`src/rtl/control_multiplicador_fp.sv`:
```
// Sequencer for a shared 8x8 mantissa multiplier. It produces floating-point products for two
// round-robin requesters. Optional build macro: FP_CERO_DETECT_EN (an exponent-0 operand is treated as zero).
//
// state    | meaning
// S_IDLE   | waiting for a request; grants one requester by round-robin
// S_MULT   | multiplier operands held for MUL_ESPERA cycles, result sampled on the last one
// S_EXP    | sign/exponent computed, overflow/underflow resolved, result registered
// S_SALIDA | result presented on o_valid until the consumer takes it
module control_multiplicador_fp #(
   parameter int EXP_W      = 7,
   parameter int MUL_ESPERA = 1
) (
   input  logic               i_clk,
   input  logic               i_rst_n,
   input  logic               i_valid_a,
   input  logic               i_valid_b,
   input  logic [EXP_W+8:0]   i_op1_a,
   input  logic [EXP_W+8:0]   i_op2_a,
   input  logic [EXP_W+8:0]   i_op1_b,
   input  logic [EXP_W+8:0]   i_op2_b,
   output logic               o_ready_a,
   output logic               o_ready_b,
   output logic [7:0]         o_mul_mantiza_1,
   output logic [7:0]         o_mul_mantiza_2,
   input  logic [7:0]         i_mul_mantiza,
   input  logic               i_mul_aviso,
   output logic               o_valid,
   input  logic               i_ready,
   output logic [EXP_W+8:0]   o_resultado,
   output logic               o_id,
   output logic               o_overflow,
   output logic               o_underflow
);

   localparam int W     = EXP_W + 9;
   localparam int CNT_W = (MUL_ESPERA > 1) ? $clog2(MUL_ESPERA) : 1;
   localparam logic [CNT_W-1:0] CNT_INI     = CNT_W'(MUL_ESPERA - 1);
   localparam logic [EXP_W+1:0] BIAS_EXT    = (EXP_W+2)'(2**(EXP_W-1) - 1);
   localparam logic [EXP_W+1:0] EXP_MAX_EXT = (EXP_W+2)'(2**EXP_W - 1);

   typedef enum logic [1:0] {S_IDLE, S_MULT, S_EXP, S_SALIDA} state_t;

   state_t             state, state_nxt;
   logic               grant_a, grant_b;
   logic               ultimo_b;
   logic [CNT_W-1:0]   cnt;
   logic [W-1:0]       op1_sel, op2_sel;
   logic               cero_op;
   logic [EXP_W-1:0]   e1_q, e2_q;
   logic               signo_q, id_q, cero_q, aviso_q;
   logic [7:0]         mant_q;
   logic [EXP_W+1:0]   e_sum;
   logic               ovf, unf;
   logic [W-1:0]       res_calc;

   always_comb begin
      grant_a   = i_valid_a & (~i_valid_b | ultimo_b);
      grant_b   = i_valid_b & (~i_valid_a | ~ultimo_b);
      o_ready_a = (state == S_IDLE) & grant_a;
      o_ready_b = (state == S_IDLE) & grant_b;
      op1_sel   = grant_b ? i_op1_b : i_op1_a;
      op2_sel   = grant_b ? i_op2_b : i_op2_a;
      state_nxt = state;
      case (state)
         S_IDLE:   if (grant_a | grant_b) state_nxt = S_MULT;
         S_MULT:   if (cnt == '0)         state_nxt = S_EXP;
         S_EXP:                           state_nxt = S_SALIDA;
         S_SALIDA: if (i_ready)           state_nxt = S_IDLE;
         default:                         state_nxt = S_IDLE;
      endcase
   end

`ifdef FP_CERO_DETECT_EN
   assign cero_op = (op1_sel[W-2 -: EXP_W] == '0) | (op2_sel[W-2 -: EXP_W] == '0);
`else
   assign cero_op = 1'b0;
`endif

   // Unsigned sum read as a signed EXP_W+2 value; its range never reaches the sign bit from above.
   always_comb begin
      e_sum    = {2'b00, e1_q} + {2'b00, e2_q} + {{(EXP_W+1){1'b0}}, aviso_q} - BIAS_EXT;
      ovf      = ~e_sum[EXP_W+1] & (e_sum >= EXP_MAX_EXT);
      unf      = e_sum[EXP_W+1] | (e_sum == '0);
      res_calc = '0;
      if (cero_q)
         res_calc = '0;
      else if (ovf)
         res_calc = {signo_q, {EXP_W{1'b1}}, 8'h00};
      else if (unf)
         res_calc = '0;
      else
         res_calc = {signo_q, e_sum[EXP_W-1:0], mant_q};
   end

   always_ff @(posedge i_clk or negedge i_rst_n) begin
      if (!i_rst_n)
         state <= S_IDLE;
      else
         state <= state_nxt;
   end

   always_ff @(posedge i_clk or negedge i_rst_n) begin
      if (!i_rst_n) begin
         ultimo_b        <= 1'b1;
         cnt             <= '0;
         e1_q            <= '0;
         e2_q            <= '0;
         signo_q         <= 1'b0;
         id_q            <= 1'b0;
         cero_q          <= 1'b0;
         aviso_q         <= 1'b0;
         mant_q          <= '0;
         o_mul_mantiza_1 <= '0;
         o_mul_mantiza_2 <= '0;
         o_valid         <= 1'b0;
         o_resultado     <= '0;
         o_id            <= 1'b0;
         o_overflow      <= 1'b0;
         o_underflow     <= 1'b0;
      end else begin
         case (state)
            S_IDLE: begin
               if (grant_a | grant_b) begin
                  e1_q            <= op1_sel[W-2 -: EXP_W];
                  e2_q            <= op2_sel[W-2 -: EXP_W];
                  signo_q         <= op1_sel[W-1] ^ op2_sel[W-1];
                  id_q            <= grant_b;
                  cero_q          <= cero_op;
                  o_mul_mantiza_1 <= op1_sel[7:0];
                  o_mul_mantiza_2 <= op2_sel[7:0];
                  cnt             <= CNT_INI;
               end
            end
            S_MULT: begin
               if (cnt == '0) begin
                  mant_q  <= i_mul_mantiza;
                  aviso_q <= i_mul_aviso;
               end else begin
                  cnt <= cnt - 1'b1;
               end
            end
            S_EXP: begin
               o_resultado <= res_calc;
               o_overflow  <= ~cero_q & ovf;
               o_underflow <= ~cero_q & ~ovf & unf;
               o_id        <= id_q;
               o_valid     <= 1'b1;
            end
            S_SALIDA: begin
               if (i_ready) begin
                  o_valid     <= 1'b0;
                  o_overflow  <= 1'b0;
                  o_underflow <= 1'b0;
                  ultimo_b    <= o_id;
               end
            end
            default: ;
         endcase
      end
   end

endmodule

```
`config.mk`:
```
export PLATFORM = ihp-sg13g2
export DESIGN_NAME = control_multiplicador_fp
export DESIGN_NICKNAME = d
export VERILOG_FILES = /design/src/rtl/control_multiplicador_fp.sv
export SDC_FILE = /design/constraint.sdc
export NUM_CORES = 1
export LEC_CHECK = 0
export ABC_AREA = 0
export BUFFER_PORTS_ARGS = -buffer_cell sg13g2_buf_4
export CAP_MARGIN = 5
export CORE_ASPECT_RATIO = 2
export CORE_MARGIN = 20
export CORE_UTILIZATION = 53
export DETAILED_ROUTE_END_ITERATION = 8
export HOLD_SLACK_MARGIN = 0.15
export PLACE_DENSITY = 0.87
export SYNTH_ARGS = -nofsm -noshare
export SYNTH_HDL_FRONTEND = slang
export SYNTH_SLANG_ARGS = --single-unit
```
`constraint.sdc`:
```
create_clock -name i_clk -period 2.13 [get_ports i_clk]
set_input_delay 0.213 -clock i_clk [delete_from_list [all_inputs] [get_ports i_clk]]
set_output_delay 0.213 -clock i_clk [all_outputs]
set_load 0.05 [all_outputs]
```
==> impl_metrics.toml, run 1 <==
[outcome]
status = "finished with violations"
violations = "max-fanout violations"

[clock_network]
clockRootBuffer = "buf_8"
numCtsBuffers = 17
ctsLongestPathBuffers = 2
htreeDepth = 4
clock_latency_ns = 0.30
cts_tree = "done"
cts-resized-gates = 0
clkSinkCount = 64
clk_pin_slew_worst_paths_ns = 0.03

[sta]
worst-slew-pin-transition_ns = 0.344
finalSetupViolations = 0
drv_slew = 0
fmax_mhz = 540
relSlewSlack = 0.863
drv_fanout = 1
fin_setup_tns_ns = 0
period_needed_ns = 1.85
period_share = 0.869
finClkSkew_ns = 0.0147
report.final.hold_viol_count = 0
rsz0062_at_grt = "no"

[die]
start_util = 0.543
tap-cell-count = 0
top_level_ports = 116
coreArea_mm2 = 0.0116
dieArea_mm2 = 0.0227
die_y_um = 194
chipWidth_um = 117
rows = 40

[synthesis]
yosys_warnings = 1
yosysSeqAreaShare = 0.498
postSynthCellCount = 403
synth_nets = 481
synthDistinctLibCells = 30
ys_ff_latch = 64
ys.flop_type = "dfrbpq_1"
netlist_area_mm2 = 0.00630
synth.avg_cell_area_um2 = 15.6

[power]
power_leakage_nw = 251
power_density_mw_per_mm2 = 764
vdd_ir_drop_max_v = 0.0228
power.internal_w = 0.00467
p_clk_frac = 0.216
combPwrFrac = 0.399
power.switching_w = 0.00244
share_seq_of_total_power = 0.385
p_sw_frac = 0.343

[layout]
stdcell_count = 583
diodes = 0
area_growth_pct = 47.7
drive_gt1_frac = 0.238
fin_nets = 663
final_area_mm2 = 0.00930

[detailed_routing]
wl_um = 16200
vias = 3644
wire_per_inst_um = 27.8
first_pass_iters = 5
vias_per_cell = 6.25
ant_nets = 0
drc = 0
first_iter_violations = 261

[hold_path]
hold_depth = 3
hold_class = "input pin to flop"

[placed_design]
gp_congestion = 0.596
dp_hpwl_um = 11700
port_buffers = 115
place_area_mm2 = 0.00800
placed_cells = 532

[worst_setup_path]
critPathLaunchType = "flop"
arrival_ns = 2.02
critPathKind = "flop to flop"
reg2reg_slack_ns = 0.28
critPathMaxFanout = 8
end_kind = "flop"
r2r_cells = 10
required_ns = 2.30

[global_route]
grt_usage = 0.102
grt_pass1_vias = 3543
grt-ovfl-total = 0
antenna_found_initial = 0
grt_max_degree = 17
grt_pass1_wl_um = 25000

[flow_run]
max-cap-violations = 0
## cells in the final DEF, fill, tap and decap left out, types with 16 or more instances in the layout
cell | synthesis | layout
a21oi_1 | 59 | 59
and2_1 | 34 | 34
buf_1 | 15 | 35
buf_16 | 0 | 16
buf_4 | 3 | 116
dfrbpq_1 | 64 | 64
dlygate4sd3_1 | 0 | 33
inv_1 | 21 | 21
nand2_1 | 41 | 41
nor2_1 | 42 | 42
o21ai_1 | 44 | 44
## Yosys cell counts (6+ instances only)
library cell	count	area, um^2
dfrbpq_1	64	3140
a21oi_1	59	535
o21ai_1	44	399
nor2_1	42	305
nand2_1	41	298
and2_1	34	308
inv_1	21	114
buf_1	15	109
xnor2_1	15	218
a22oi_1	8	86.8
mux2_1	8	145
a221oi_1	7	102
nand3_1	6	54.4
## cells by family after synthesis
| family | share of synthesized area |
|---|---|
| simple gates | 0.192 |
| compound gates | 0.186 |
| flops | 0.498 |
| buf+inv | 0.0550 |
| xor+xnor | 0.0461 |
| mux | 0.0230 |
## worst max-delay path, stage by stage, from the launching register on
cell and delay (ns):
dfrbpq_1 0.27, xnor2_1 0.19, o21ai_1 0.16, nand4_1 0.17, buf_1 0.14, a21o_1 0.14
a221oi_1 0.16, nand4_1 0.19, nand4_1 0.10, buf_4 0.14, o21ai_1 0.07
## flip-flops by register name (all words and copies together) (netlist names), 2 cells and up
name             flops
state                2
mant_q               8
e1_q                 7
o_mul_mantiza_1      8
o_mul_mantiza_2      8
o_resultado         16
e2_q                 7
## routing by layer
metal	track usage	up-vias	wire length [um]
Metal1	-	1783	-
Metal2	0.307	1677	9170
Metal3	0.123	184	5850
Metal4	0.00796	0	1210
Metal5	0	-	0
## per-stage QoR
stage | hold WS [ns] | setup WS (ns) | util | power, W
after floorplan | 0.271 | 0.471 | - | 0.00463
after global placement | 0.275 | 0.211 | 0.689 | 0.00534
after detailed placement | 0.279 | 0.0808 | 0.689 | 0.00544
after CTS | 0.153 | 0.0545 | 0.798 | 0.00707
after global routing | 0.153 | 0.143 | 0.801 | 0.00747
final | 0.161 | 0.279 | 0.801 | 0.00711
## final timing paths
kind	from	to
worst min-delay path	i_op2_a[13]	e2_q[5]
worst max register to register	e1_q[1]	o_resultado[2]
worst max-delay path	e1_q[1]	o_resultado[2]
worst min register to register	o_resultado[0]	o_resultado[0]
max in group asynchronous	i_rst_n	mant_q[6]
min in group asynchronous	i_rst_n	o_mul_mantiza_2[2]
## repair_timing
| action | CTS | global route |
|---|---|---|
| setup endpoints to repair | 0 | 8 |
| hold endpoints to repair | 35 | 1 |
| setup buffers | 0 | 1 |
| hold buffers | 32 | 1 |
## power groups by stage
stage	clock (W)	combinational (W)	sequential, W
floorplan	0	0.00151	0.00313
global placement	0	0.00263	0.00271
detailed placement	0	0.00271	0.00273
CTS	0.00155	0.00279	0.00273
global route	0.00161	0.00308	0.00279
finish	0.00154	0.00284	0.00274
## layout make-up
class,instances,area (um^2)
repair buffers,185,2490
inverters,21,114
flip-flops and latches,64,3140
fillers,398,2310
clock buffers,17,749
multi-input cells,296,2820
Note: power is estimated with default switching activity, not from simulation.
==> inputs of run 2 (changes only) <==
CORE_ASPECT_RATIO = not set   (was 2)
==> run 2 against run 1 <==
The flow still finishes with violations (max-fanout violations). Clock skew is 0.010 ns lower. Critical path depth is 1 lower. Highest routed layer unchanged. Largest power group unchanged. First-iteration DRC count is 43% higher. Sequential share of layout area is 0.22 points higher.
==> impl_metrics.toml, run 2 (same netlist as run 1, synthesis figures left out) <==
[detailed_routing]
vias = 3814
wl_um = 17600
drc = 0
first_iter_violations = 373
dr.max_layer_used = "Metal4"
wl_metal4_um = 1110
wire_per_inst_um = 29.3
vias_per_cell = 6.35
wl_metal2_um = 9820
dr_wl_metal3_um = 6700
ant_nets = 0
first_pass_iters = 4

[worst_setup_path]
critPathMaxStageDelay_ns = 0.34
crit_chain = "a21oi_1 -> nor4_1 -> nor2b_1 -> a22oi_1 -> or4_1 -> and2_2 -> nand4_1 -> buf_1 -> o21ai_1"
critPathKind = "flop to flop"
arrival_ns = 2.14
reg2reg_slack_ns = 0.17
critPathLaunchType = "flop"
cp.buffers_inverters = 1
critPathTopFamily = "simple AND/OR/NAND/NOR gates"
end_kind = "flop"
required_ns = 2.31
critPathSlowestCell = "nor4_1"
critPathMaxFanout = 8

[layout]
drive_gt1_frac = 0.231
final_common_cell = "buf_4"
largest_reg_flops = 16
fin_util = 0.805
area_growth_pct = 46.7
fill_cells = 379
stdcell_count = 601
diodes = 0
fin_nets = 681
top_register = "o_resultado"
mostFrequentLayoutCells = "buf_4 (116), dfrbpq_1 (64), a21oi_1 (59), dlygate4sd3_1 (52), o21ai_1 (44)"

[die]
rows = 28
start_util = 0.549
die_y_um = 149
coreArea_mm2 = 0.0115
tap-cell-count = 0
chipWidth_um = 149
top_level_ports = 116
dieArea_mm2 = 0.0222

[flow_run]
max-cap-violations = 0

[global_route]
grt-ovfl-total = 0
grt_pass1_wl_um = 26700
grt_usage = 0.109
grt_pass1_vias = 3726
grt_max_degree = 17
antenna_found_initial = 0

[clock_network]
clkSinkCount = 64
clk_pin_slew_worst_paths_ns = 0.03
clock_latency_ns = 0.33
cts_tree = "done"
ctsLongestPathBuffers = 2
numCtsBuffers = 17
clockRootBuffer = "buf_4"
cts-resized-gates = 0
htreeDepth = 4

[sta]
worst-slew-pin-transition_ns = 0.346
fin_setup_tns_ns = 0
relSlewSlack = 0.862
fmax_mhz = 509
report.final.hold_viol_count = 0
rsz0062_at_grt = "no"
finalSetupViolations = 0
drv_slew = 0
drv_fanout = 1
fin_ws_ns = 0.166
period_share = 0.922
finClkSkew_ns = 0.00429
fin_hold_ws_ns = 0.161
period_needed_ns = 1.96

[hold_path]
hold_class = "input pin to flop"

[power]
power_density_mw_per_mm2 = 713
vdd_ir_drop_max_v = 0.00517
power_leakage_nw = 243

[outcome]
violations = "max-fanout violations"
status = "finished with violations"

[placed_design]
gp_congestion = 0.613
dp_hpwl_um = 11500
port_buffers = 115
placed_cells = 532
pre_cts_slack_ns = 0.284
## run 2: final timing paths
kind | cells after the start | end | start
worst max-delay path | 9 | o_resultado[0] | e1_q[1]
worst min-delay path | 4 | e1_q[3] | i_op1_b[11]
worst max register to register | 9 | o_resultado[0] | e1_q[1]
worst min register to register | 2 | o_resultado[5] | o_resultado[5]
max in group asynchronous | 5 | e2_q[3] | i_rst_n
min in group asynchronous | 2 | o_mul_mantiza_2[5] | i_rst_n
## run 2: routing by layer
metal | vias to the layer above | global-route usage
Metal1 | 1818 | -
Metal2 | 1812 | 0.308
Metal3 | 184 | 0.145
Metal4 | 0 | 0.00634
Metal5 | - | 0
## run 2: cell type report
type	instances	area, um^2	area share
clock buffer	17	392	0.0424
inverter	21	114	0.0124
multi-input combinational	296	2820	0.305
sequential	64	3140	0.339
timing repair buffer	203	2780	0.301
## run 2: stage by stage
stage	total power, W	cell area [um^2]
after floorplan	0.00463	6300
after global placement	0.00535	8000
after detailed placement	0.00547	8000
after CTS	0.00647	9230
after global routing	0.00690	9240
final	0.00659	9240
## run 2: power breakdown
part           total (W)  internal [W]  switching, W
Combinational    0.00293       0.00117       0.00176
Sequential       0.00276       0.00243      0.000330
Clock           0.000901      0.000565      0.000336
## run 2: repair_timing
item                      CTS  global route
setup buffers               0             0
hold endpoints to repair   37             1
hold buffers               51             1
## run 2: worst min-delay path: stages
cell     delay (ns)
buf_4          0.06
and2_1         0.07
a21oi_1        0.04
a21oi_1        0.07
==> inputs of run 3 (changes only) <==
REMOVE_ABC_BUFFERS = 1   (was not set)
==> run 3 against run 2 <==
The flow still finishes with violations (max-fanout violations). Fmax is 6.2% higher. Worst setup slack better by 0.11 ns. Power is 0.29% higher. Via count is 2.1% lower. Clock power hardly changed. Non-clock buffer count is 12 higher. Worst hold slack better by 0.0095 ns. Sequential cell count stayed put. Sequential share of layout area is 0.82 points lower. Core utilization is 2.0 points higher. Design area is 2.5% higher. Largest cell class unchanged. Highest routed layer unchanged.
==> impl_metrics.toml, run 3 (same netlist as run 1, synthesis figures left out) <==
[power]
share_seq_of_total_power = 0.416
power_density_mw_per_mm2 = 698
vdd_ir_drop_max_v = 0.00847
p_clk_frac = 0.136
power_leakage_nw = 231
p_sw_frac = 0.364
power.switching_w = 0.00241
power.internal_w = 0.00420
p_total_w = 0.00661
combPwrFrac = 0.448

[worst_setup_path]
critPathMaxStageDelay_ns = 0.28
reg2reg_to = "o_underflow"
reg2reg_slack_ns = 0.28
end_kind = "flop"
arrival_ns = 2.07
r2r_cells = 9
crit_chain = "xnor2_1 -> o21ai_1 -> nand4_1 -> buf_1 -> a221oi_1 -> a221oi_1 -> or4_1 -> o21ai_1 -> a21o_1"
timing.rr.start = "e1_q[1]"
critPathMaxFanout = 8
required_ns = 2.35
critPathSlowestCell = "dfrbpq_1"
critPathKind = "flop to flop"
critPathLaunchType = "flop"

[die]
rows = 28
tap-cell-count = 0
top_level_ports = 116
die_y_um = 149
dieArea_mm2 = 0.0222
start_util = 0.549
chipWidth_um = 149
coreArea_mm2 = 0.0115

[sta]
fin_setup_tns_ns = 0
worst-slew-pin-transition_ns = 0.352
finClkSkew_ns = 0.00488
period_share = 0.868
fmax_mhz = 541
finalSetupViolations = 0
rsz0062_at_grt = "no"
report.final.hold_viol_count = 0
period_needed_ns = 1.85
drv_fanout = 1
relSlewSlack = 0.860
drv_slew = 0

[layout]
mostFrequentLayoutCells = "buf_4 (117), dlygate4sd3_1 (66), dfrbpq_1 (64), a21oi_1 (59), o21ai_1 (44)"
fin_util = 0.825
diodes = 0
drive_gt1_frac = 0.235
top_register = "o_resultado"
final_common_cell = "buf_4"
fin_nets = 693
area_growth_pct = 50.3
fill_cells = 375
stdcell_count = 613
final_area_mm2 = 0.00947
largest_reg_flops = 16

[placed_design]
place_area_mm2 = 0.00799
placed_cells = 529
dp_hpwl_um = 11100
gp_congestion = 0.569
port_buffers = 115

[global_route]
metal3_usage = 0.151
grt_usage = 0.107
antenna_found_initial = 0
grtUsagemetal4 = 0.00549
grt_pass1_vias = 3776
metal2_usage = 0.288
grt_max_degree = 17
grt.busiest_layer = "Metal2"
grt-ovfl-total = 0
grt_pass1_wl_um = 26300

[detailed_routing]
wl_metal2_um = 9220
first_pass_iters = 4
dr_wl_metal3_um = 7140
drc = 0
vias_per_cell = 6.09
first_iter_violations = 204
wl_um = 17100
wl_metal4_um = 772
ant_nets = 0
vias = 3732
wire_per_inst_um = 27.9

[hold_path]
whs_endpoint = "e2_q[4]"
min_from = "i_op2_a[12]"
hold_depth = 3
hold_class = "input pin to flop"

[clock_network]
clock_latency_ns = 0.33
ctsLongestPathBuffers = 2
htreeDepth = 4
clockRootBuffer = "buf_4"
clkSinkCount = 64
cts-resized-gates = 0
numCtsBuffers = 17
cts_tree = "done"
clk_pin_slew_worst_paths_ns = 0.03

[outcome]
violations = "max-fanout violations"
status = "finished with violations"

[flow_run]
max-cap-violations = 0
-- run 3: metrics by stage --
stage / hold WS [ns] / worst slack (ns)
after floorplan: 0.271 / 0.122
after global placement: 0.273 / 0.237
after detailed placement: 0.279 / 0.108
after CTS: 0.156 / 0.0902
after global routing: 0.162 / 0.194
final: 0.170 / 0.281
-- run 3: final cells by class --
type | count | area (um^2) | share of cell area
Clock buffer | 17 | 392 | 0.0414
Inverter | 21 | 114 | 0.0121
Multi-Input combinational cell | 296 | 2820 | 0.298
Sequential cell | 64 | 3140 | 0.331
Timing Repair Buffer | 215 | 3010 | 0.318
-- run 3: worst max-delay path by stage --
| stage | startpoint | endpoint |
|---|---|---|
| detailed placement | e1_q[1] | o_resultado[4] |
| global placement | e1_q[1] | o_resultado[1] |
| floorplan | state[1] | signo_q |
| CTS | e1_q[1] | o_resultado[4] |
| global route | e1_q[1] | o_underflow |
| finish | e1_q[1] | o_underflow |
-- run 3: power groups by stage --
stage / logic, W / clock network, W / registers [W]
after floorplan: 0.00136 / 0 / 0.00316
after global placement: 0.00261 / 0 / 0.00271
after detailed placement: 0.00269 / 0 / 0.00274
after CTS: 0.00283 / 0.000904 / 0.00273
after global routing: 0.00318 / 0.000954 / 0.00279
final: 0.00296 / 0.000901 / 0.00275
-- run 3: per-layer routing --
metal,part of all wire,up-vias
Metal5,0,-
Metal4,0.045,0
Metal3,0.42,128
Metal2,0.54,1761
Metal1,-,1843
-- run 3: repair_timing --
item,4_1_cts,5_1_grt
endpoints found under the setup margin,0,8
setup buffers,0,1
hold endpoints to repair,43,0
hold buffers,66,0
-- run 3: critical path: cells and delay by family, from the launching register on --
kind | cells | cell delay, ns
DFF | 1 | 0.28
AOI/OAI and AO/OA | 5 | 0.68
xor gates and xnor gates | 1 | 0.20
and+or+nand+nor | 2 | 0.43
buffers and inverters | 1 | 0.15
